[src/rtl/spm_seq.sv]
// Serial-parallel multiplier: x in parallel, y bit-serial LSB first, 2*SIZE-bit product.
// Optional macro SPM_SERIAL_OUT_EN adds the per-step product bit outputs p / p_vld.
module spm_seq #(
  parameter int SIZE = 32
) (
  input  logic              clk,
  input  logic              rst,
  input  logic              in_valid,
  output logic              in_ready,
  input  logic [SIZE-1:0]   x,
  input  logic [SIZE-1:0]   y,
  output logic              out_valid,
  input  logic              out_ready,
`ifdef SPM_SERIAL_OUT_EN
  output logic              p,
  output logic              p_vld,
`endif
  output logic [2*SIZE-1:0] prod
);

  localparam int CNT_W = $clog2(2 * SIZE);
  localparam logic [CNT_W-1:0] CNT_LAST = CNT_W'(2 * SIZE - 1);

  typedef enum logic [1:0] {
    IDLE,
    RUN,
    DONE
  } state_t;

  state_t state, state_nxt;

  logic [SIZE-1:0]  x_r;
  logic [SIZE-1:0]  y_sr;
  logic [SIZE-1:0]  s_r;
  logic [SIZE-1:0]  c_r;
  logic [CNT_W-1:0] cnt;

  logic [SIZE-1:0] pp;
  logic [SIZE-1:0] s_hi;
  logic [SIZE-1:0] s_nxt;
  logic [SIZE-1:0] c_nxt;
  logic            accept;
  logic            run;

  assign accept = (state == IDLE) && in_valid;
  assign run    = (state == RUN);

  always_ff @(posedge clk or negedge rst) begin
    if (!rst) begin
      state <= IDLE;
    end else begin
      state <= state_nxt;
    end
  end

  always_comb begin
    state_nxt = state;
    case (state)
      IDLE:    if (in_valid) state_nxt = RUN;
      RUN:     if (cnt == CNT_LAST) state_nxt = DONE;
      DONE:    if (out_ready) state_nxt = IDLE;
      default: state_nxt = IDLE;
    endcase
  end

  always_comb begin
    in_ready  = (state == IDLE);
    out_valid = (state == DONE);
  end

  // Every cell is a full adder; cell i takes the sum of cell i+1, so the
  // accumulated value shifts right by one each step while s_0 falls out.
  always_comb begin
    pp    = x_r & {SIZE{y_sr[0]}};
    s_hi  = {1'b0, s_r[SIZE-1:1]};
    s_nxt = pp ^ s_hi ^ c_r;
    c_nxt = (pp & s_hi) | (pp & c_r) | (s_hi & c_r);
  end

  always_ff @(posedge clk or negedge rst) begin
    if (!rst) begin
      x_r  <= '0;
      y_sr <= '0;
      s_r  <= '0;
      c_r  <= '0;
      cnt  <= '0;
      prod <= '0;
    end else if (accept) begin
      x_r  <= x;
      y_sr <= y;
      s_r  <= '0;
      c_r  <= '0;
      cnt  <= '0;
      prod <= '0;
    end else if (run) begin
      s_r  <= s_nxt;
      c_r  <= c_nxt;
      y_sr <= y_sr >> 1;
      cnt  <= cnt + 1'b1;
      prod <= {s_nxt[0], prod[2*SIZE-1:1]};
    end
  end

`ifdef SPM_SERIAL_OUT_EN
  always_ff @(posedge clk or negedge rst) begin
    if (!rst) begin
      p     <= 1'b0;
      p_vld <= 1'b0;
    end else begin
      p     <= run ? s_nxt[0] : 1'b0;
      p_vld <= run;
    end
  end
`endif

endmodule

[config.mk]
export PLATFORM = asap7
export DESIGN_NAME = spm_seq
export DESIGN_NICKNAME = d
export VERILOG_FILES = /design/src/rtl/spm_seq.sv
export SDC_FILE = /design/constraint.sdc
export NUM_CORES = 1
export LEC_CHECK = 0
export BUFFER_PORTS_ARGS = -buffer_cell BUFx4_ASAP7_75t_R
export CORE_ASPECT_RATIO = 0.9
export CORE_MARGIN = 1
export CORE_UTILIZATION = 59
export CORNER = WC
export DETAILED_ROUTE_END_ITERATION = 10
export PLACE_DENSITY_LB_ADDON = 0.05
export SYNTH_ARGS = -nofsm -noshare
export SYNTH_HDL_FRONTEND = slang
export SYNTH_SLANG_ARGS = --single-unit
[constraint.sdc]
# times in ps, capacitances in fF
create_clock -name clk -period 461 [get_ports clk]
set_input_delay 92.2 -clock clk [delete_from_list [all_inputs] [get_ports clk]]
set_output_delay 92.2 -clock clk [all_outputs]
set_load 2 [all_outputs]
# Word level (Yosys, flattened, before mapping)

Cells that the tools add are included.

Input port bits: 68
Word-level logic and storage cells: 40
Output and inout port bits: 66
Flip-flop bits (word level): 200

Multiplexer cells: 14
Eq/ne operators: 6
Reductions and logical operators: 4
Bitwise logic cells: 8
Add/subtract/negate cells: 1

Operators by type and width:

| operator                                                        | number |
|---|---|
| 32-bit two-way mux                                              | 6 |
| 64-bit two-way mux                                              | 2 |
| 32-bit bitwise AND                                              | 2 |
| 32-bit bitwise OR                                               | 2 |
| 31-bit by 32-bit bitwise AND with 32-bit output                 | 1 |
| 32-bit by 31-bit bitwise AND with 32-bit output                 | 1 |
| 32-bit by 31-bit XOR with 32-bit output                         | 1 |
| 32-bit XOR                                                      | 1 |
| 6-bit two-way mux                                               | 2 |
| 6-bit by 1-bit adder with 6-bit output, second input constant   | 1 |
| 6-bit == test, second input constant                            | 1 |
| 2-bit two-way mux                                               | 3 |
| 2-bit case mux with 3 select lines                              | 1 |
| 2-bit by 1-bit != test with 1-bit output, second input constant | 2 |
| 3-bit AND reduction                                             | 1 |
| 2-bit by 1-bit == test with 1-bit output, second input constant | 1 |
| 2-bit == test, second input constant                            | 1 |
| 2-bit zero test                                                 | 1 |
| 2-bit != test, second input constant                            | 1 |
| 2-bit nonzero test                                              | 1 |
| 1-bit logical AND                                               | 1 |

# Longest topological paths before layout

Gate-level depths: netlist (run 1).

Word-level depth: 6
Mapped depth: 7
Gate-level depth less buffers: 4

# Least setup slack after synthesis (run 1)

No wires, ideal clock.

Kind: flip-flop to flip-flop
Start: reg state[0]
End: reg c_r[0]
Data required time: 421.2 ps
Data arrival time: 310.6 ps
Period minus slack after synthesis: 350.4 ps
Stages on the path, launching flop included: 7
Setup slack: 110.6 ps
Cells stage by stage: DFFASRHQNx1 INVx2 NAND2x1 BUFx6f BUFx3 BUFx3 OAI22x1

Longest elaborated chain between the ends: 3

RTL lines:

| element                                                         | line | source |
|---|---|---|
| start, declared                                                 | 30   | `state_t state, state_nxt;` |
| start signal, assigned                                          | 52   | `state <= state_nxt;` |
| 2-bit zero test                                                 | 45   | `assign accept = (state == IDLE) && in_valid;` |
| 1-bit logical AND                                               | 45   |  |
| 32-bit two-way mux / 2-bit nonzero test (equally long branches) | -    |  |
| end signal, assigned                                            | 97   | `c_r <= c_nxt;` |
| end, declared                                                   | 35   | `logic [SIZE-1:0] c_r;` |

Several ways; a longest one is shown, not always the timed one.
A chain may end at the register's enable or synchronous reset.

# Final worst setup path (run 1)

Start: reg state[0]
End: out out_valid

Longest elaborated chain between the ends: 1

RTL lines:

| element       | line | source |
|---|---|---|
| 2-bit == test | 68   | `out_valid = (state == DONE);` |
| end, declared | 12   | `output logic out_valid,` |

No other way between the ends.

==> flow_summary.json, run 1 <==
{
  "synth_compound_area_frac": 0.1741,
  "area_growth_pct": 14.39,
  "root_buffer": "BUFx4",
  "grt_pass1_vias": 8768,
  "core-area_sq_um": 248.6,
  "criticalPathCategory": "reg -> out",
  "power_density_nw_per_um2": 10260,
  "hold_class": "in -> async",
  "drtAntennaViolNets": 0,
  "slew_viol_final": 0,
  "dr.pass1.iters": 4,
  "max_freq_ghz": 2.302,
  "grt_pass1_wl_um": 4243,
  "routedWlPerCell_um": 1.912,
  "drc": 0,
  "hold_violations": 0,
  "vdd_ir_drop_max_mv": 3.369,
  "cts_inserted_buffers": 17,
  "clk_pin_slew_ps": 28,
  "cts-resized-gates": 0,
  "syn_area_per_cell_sq_um": 0.1474,
  "first_iter_violations": 397,
  "gp_congestion": 0.5254,
  "reg2reg_setup_slack_ps": 31,
  "ys_types": 29,
  "io_buffers": 133,
  "cts_tree": "done",
  "setup_viol": 0,
  "synth_xor_area_frac": 0.06732,
  "cts.htree.levels": 4,
  "reg2regPathDepth": 5,
  "cp-start-kind": "flop",
  "syn_area_sq_um": 150.1,
  "pin_count": 134,
  "rsz0062_at_grt": "no",
  "worstReg2RegEnd": "cnt[5]",
  "routed_wirelength_um": 2595,
  "die_w_um": 18.81,
  "post-route-min-period_ps": 434.4,
  "viasPerCell": 7.136,
  "start_util": 0.6038,
  "grt_max_degree": 82,
  "cp_max_fo": 4,
  "synth_seq_area_share": 0.5026,
  "crit_required_ps": 369,
  "grt_usage": 0.09839,
  "arrival_ps": 342,
  "drv_cap": 0,
  "slew_headroom": 0.3126,
  "fin_crit_sh": 0.9422,
  "yosys_warnings": 1,
  "synth-simple-area-share": 0.08374,
  "fill_cells": 1334,
  "hold_ws_ps": 7.259,
  "synth-adder-area-share": 0.02710,
  "p_leak_nw": 1732,
  "dr_total_vias": 9684,
  "cts_sinks": 199,
  "drive_gt1_frac": 0.3208,
  "cp-end-kind": "output pin",
  "grt_overflow": 0,
  "nets": 1302,
  "fin_worst_skew_ps": 9.845,
  "clock_latency_ps": 130,
  "dp_hpwl_um": 1703,
  "die_area_sq_um": 322.3,
  "fin_tns_setup_ps": 0,
  "cts_buffer_depth": 2,
  "outcome": "complete, no violations",
  "yosys_register_bits": 199,
  "synthCells": 1018,
  "synth_comb_area_leader": "compound AO/OA/AOI/OAI gates",
  "worstReg2RegStart": "state[1]",
  "row_count": 55,
  "tightestPinTransition_ps": 220.0,
  "diodes": 0,
  "die_h_um": 17.13
}
==> routing by layer <==
layer  track usage  up-vias  wire [um]
M7               0        -          0
M3          0.1954      609       1328
M6               0        0          0
M1               -     3538          -
M5         0.02435        0         70
M2          0.2380     5448        958
M4         0.02678       89        237
==> cells in the final DEF (no fill, tap or decap), types with 31 or more instances in the layout <==
master,synthesis,layout
AO21x1,67,67
TIEHIx1,1,199
XNOR2x2,61,61
AND2x2,64,64
AO32x1,146,146
BUFx2,170,47
DFFASRHQNx1,199,199
BUFx4,0,133
MAJx2,31,31
INVx1,149,149
NOR2x1,63,63
==> power by group <==
group	leakage, nW	switching, mW	internal [mW]	total (mW)
clock	101	0.155	0.150	0.305
sequential	420	0.0950	0.577	0.672
combinational	1210	0.331	0.452	0.784
total	1730	0.581	1.18	1.76
==> area by class of cell <==
type	instances	area (sq um)	area share
sequential	199	75.44	0.4394
clock inverter	11	2.318	0.01350
clock buffer	21	3.893	0.02268
tap	110	3.208	0.01868
inverter	150	6.605	0.03847
timing repair buffer	193	18.65	0.1086
multi-input combinational	474	52.87	0.3079
tie	199	8.704	0.05070
==> Yosys cell counts <==
cell | number | share of area
DFFASRHQNx1 | 199 | 0.50
NOR2x1 | 63 | 0.037
AND3x1 | 1 | 0.00058
BUFx3 | 14 | 0.0082
AO21x2 | 1 | 0.00068
AO221x1 | 1 | 0.00097
TIEHIx1 | 1 | 0.00029
BUFx6f | 8 | 0.0078
INVx1 | 149 | 0.043
INVx2 | 1 | 0.00039
OR2x2 | 7 | 0.0041
AND2x4 | 1 | 0.00097
OAI22x1 | 12 | 0.012
OR4x1 | 2 | 0.0014
NAND2x2 | 1 | 0.00097
BUFx4f | 1 | 0.00078
OAI21x1 | 5 | 0.0039
AND2x2 | 64 | 0.037
XNOR2x2 | 61 | 0.065
OA21x2 | 3 | 0.0020
OA211x2 | 3 | 0.0023
AO21x1 | 67 | 0.039
AO32x1 | 146 | 0.11
NAND2x1 | 1 | 0.00058
XOR2x2 | 2 | 0.0021
MAJx2 | 31 | 0.027
BUFx12f | 1 | 0.0017
BUFx2 | 170 | 0.083
OR3x1 | 2 | 0.0012
==> worst max path at each step <==
stage	to	from	slack [ps]
after floorplan	c_r[0]	state[0]	111
after global placement	cnt[5]	state[1]	42
after detailed placement	cnt[5]	state[1]	38
after CTS	out_valid	state[0]	11
after global routing	out_valid	state[0]	13
final	out_valid	state[0]	27
==> sequential cells by signal, indices dropped and copies added (netlist names) <==
register and cells:
state 2, c_r 32, y_sr 32, s_r 32, prod 63, x_r 32
cnt 6
==> worst max-delay path: stages (launching register included) <==
cell and delay, ps:
DFFASRHQNx1 119, INVx4 24, NOR2x1 21, BUFx4 50
==> repair_timing <==
item,in CTS,in global routing
hold buffers,12,21
setup buffers,2,2
hold endpoints to repair,84,21
cloned,0,0
endpoints found under the setup margin,1,1
==> kinds of logic after synthesis <==
group,after synthesis
adders and majority gates,31
buffers and inverters,344
other,1
and+or+nand+nor,142
xor gates and xnor gates,63
DFF,199
AOI/OAI and AO/OA,238
==> metrics by stage <==
step | setup WS (ps) | area [sq um] | std cells | total power [mW] | util
finish | 26.64 | 171.7 | 1357 | 1.761 | 0.6906
global route | 13.01 | 171.7 | 1357 | 1.826 | 0.6906
CTS | 10.86 | 170.0 | 1334 | 1.764 | 0.6839
detailed placement | 38.18 | 162.8 | 1288 | 1.458 | 0.6547
global placement | 41.95 | 162.8 | 1288 | 1.448 | 0.6547
floorplan | 110.6 | 158.7 | 1216 | 1.444 | -
Note: power is estimated with default switching activity, not from simulation.
==> inputs of run 2 (changes only) <==
--- a/config.mk
+++ b/config.mk
@@ -6,7 +6,7 @@
 export NUM_CORES = 1
 export LEC_CHECK = 0
 export BUFFER_PORTS_ARGS = -buffer_cell BUFx4_ASAP7_75t_R
-export CORE_ASPECT_RATIO = 0.9
+export CORE_ASPECT_RATIO = 1.1
 export CORE_MARGIN = 1
 export CORE_UTILIZATION = 59
 export CORNER = WC
==> run 2 against run 1 <==
Effect of this change:
- design area barely moved
- count of clock-buffer cells in the layout is 1 lower
- die area is essentially flat
- power fell by 0.13%
- sequential cell count stayed put
- largest cell class unchanged
==> flow_summary.json, run 2 (synthesized netlist as in run 1, its figures left out) <==
{
  "dr.pass1.iters": 4,
  "core-area_sq_um": 249.9,
  "diodes": 0,
  "max_stage_delay_ps": 118,
  "vdd_ir_drop_max_mv": 3.812,
  "grt_max_degree": 100,
  "criticalPathCategory": "reg -> out",
  "arrival_ps": 351,
  "dp_hpwl_um": 1584,
  "tightestPinTransition_ps": 264.2,
  "final_cells": 1361,
  "drtAntennaViolNets": 0,
  "fin_area_sq_um": 171.6,
  "io_buffers": 133,
  "drv_cap": 0,
  "cts-resized-gates": 0,
  "root_buffer": "BUFx4",
  "routedWlPerCell_um": 1.853,
  "crit_chain": "INVx4 > NOR2x1 > BUFx4",
  "cp-end-kind": "output pin",
  "fin_crit_sh": 0.9622,
  "die_h_um": 18.73,
  "first_iter_violations": 376,
  "drive_gt1_frac": 0.3164,
  "setup_viol": 0,
  "hold_class": "in -> async",
  "post-route-min-period_ps": 443.6,
  "p_leak_nw": 1726,
  "regArea_sq_um": 75.44,
  "hold_violations": 0,
  "dpl.cell_count": 1294,
  "post-place-ws_ps": 45.02,
  "routed_wirelength_um": 2522,
  "cp_max_fo": 7,
  "gp_congestion": 0.5265,
  "grt_usage": 0.09659,
  "row_count": 61,
  "clk_pin_slew_ps": 28,
  "drc": 0,
  "largest_register_ffs": 63,
  "crit_required_ps": 369,
  "fill_cells": 1311,
  "nets": 1294,
  "cts.htree.levels": 4,
  "placedInstanceArea_sq_um": 162.8,
  "clock_latency_ps": 129,
  "top_register": "prod",
  "grt_pass1_vias": 9091,
  "grt_pass1_wl_um": 4189,
  "slew_viol_final": 0,
  "dr_total_vias": 9578,
  "multi_input_area_sq_um": 52.87,
  "final_cell_mix": "199 x DFFASRHQNx1, 199 x TIEHIx1, 149 x INVx1, 146 x AO32x1, 133 x BUFx4",
  "cts_inserted_buffers": 17,
  "outcome": "complete, no violations",
  "cts_tree": "done",
  "setup_ws_ps": 17.42,
  "pin_count": 134,
  "max_freq_ghz": 2.254,
  "total_power_mw": 1.759,
  "viasPerCell": 7.037,
  "cp_slowest_cell": "DFFASRHQNx1",
  "grt_overflow": 0,
  "power_density_nw_per_um2": 10250,
  "die_area_sq_um": 322.3,
  "slew_headroom": 0.1744,
  "fin_worst_skew_ps": 11.04,
  "fin_tns_setup_ps": 0,
  "area_growth_pct": 14.35,
  "cts_buffer_depth": 2,
  "rsz0062_at_grt": "no",
  "cp-start-kind": "flop",
  "die_w_um": 17.21,
  "start_util": 0.6005,
  "cts_sinks": 199
}
-- run 2: changes by cell type in the layout (fill, tap and decap cells not counted) --
cell / change
BUFx2: -8
BUFx3: -3
BUFx6f: +3
INVx4: +3
INVx5: -3
BUFx5: -2
CKINVDCx5p33: -2
CKINVDCx6p67: +2
BUFx8: +1
INVx3: +1
INVx6: +1
INVx8: -1
-- run 2: final timing paths --
check	startpoint	endpoint	slack [ps]	cells after the start
min in group clk	x[31]	x_r[31]	10	2
worst max-delay path	state[0]	out_valid	17	3
worst min register to register	cnt[5]	cnt[5]	86	1
max in group asynchronous	rst	x_r[31]	285	3
worst min-delay path	rst	x_r[14]	1	2
worst max register to register	state[0]	cnt[1]	40	5
-- run 2: layout make-up --
class	instances	area share
multi-input cells	474	0.3080
clock inverters	12	0.01385
flip-flops and latches	199	0.4396
inverters	150	0.03848
well taps	122	0.02073
clock buffers	20	0.02285
tie cells	199	0.05072
repair buffers	185	0.1058
-- run 2: per-layer routing --
metal | routed length, um | share of wire | track usage
M3 | 1307 | 0.52 | 0.2045
M7 | 0 | 0 | 0
M2 | 904 | 0.36 | 0.2161
M5 | 95 | 0.038 | 0.02798
M6 | 0 | 0 | 0
M4 | 215 | 0.085 | 0.02516
-- run 2: power breakdown --
| group | leakage, nW | total [mW] | internal (mW) | switching (mW) |
|---|---|---|---|---|
| registers | 420 | 0.671 | 0.576 | 0.0938 |
| logic | 1200 | 0.780 | 0.451 | 0.327 |
| clock network | 103 | 0.309 | 0.153 | 0.156 |
-- run 2: critical path: cells and delay by family, from the launching register on --
kind	cells	cell delay, ps
buffers and inverters	2	82
flip-flops	1	118
AND/OR/NAND/NOR	1	25
-- run 2: per-stage QoR --
stage | util | hold slack, ps
final | 0.6867 | 1.025
after global routing | 0.6867 | 0.8675
after CTS | 0.6800 | 0.2079
after detailed placement | 0.6513 | 87.79
after global placement | 0.6513 | 86.44
after floorplan | - | 63.95
-- run 2: what timing repair did --
| action | 4_1_cts | 5_1_grt |
|---|---|---|
| setup endpoints to repair | 1 | 0 |
| hold buffers | 10 | 23 |
| hold endpoints to repair | 82 | 23 |
| setup buffers | 2 | 0 |
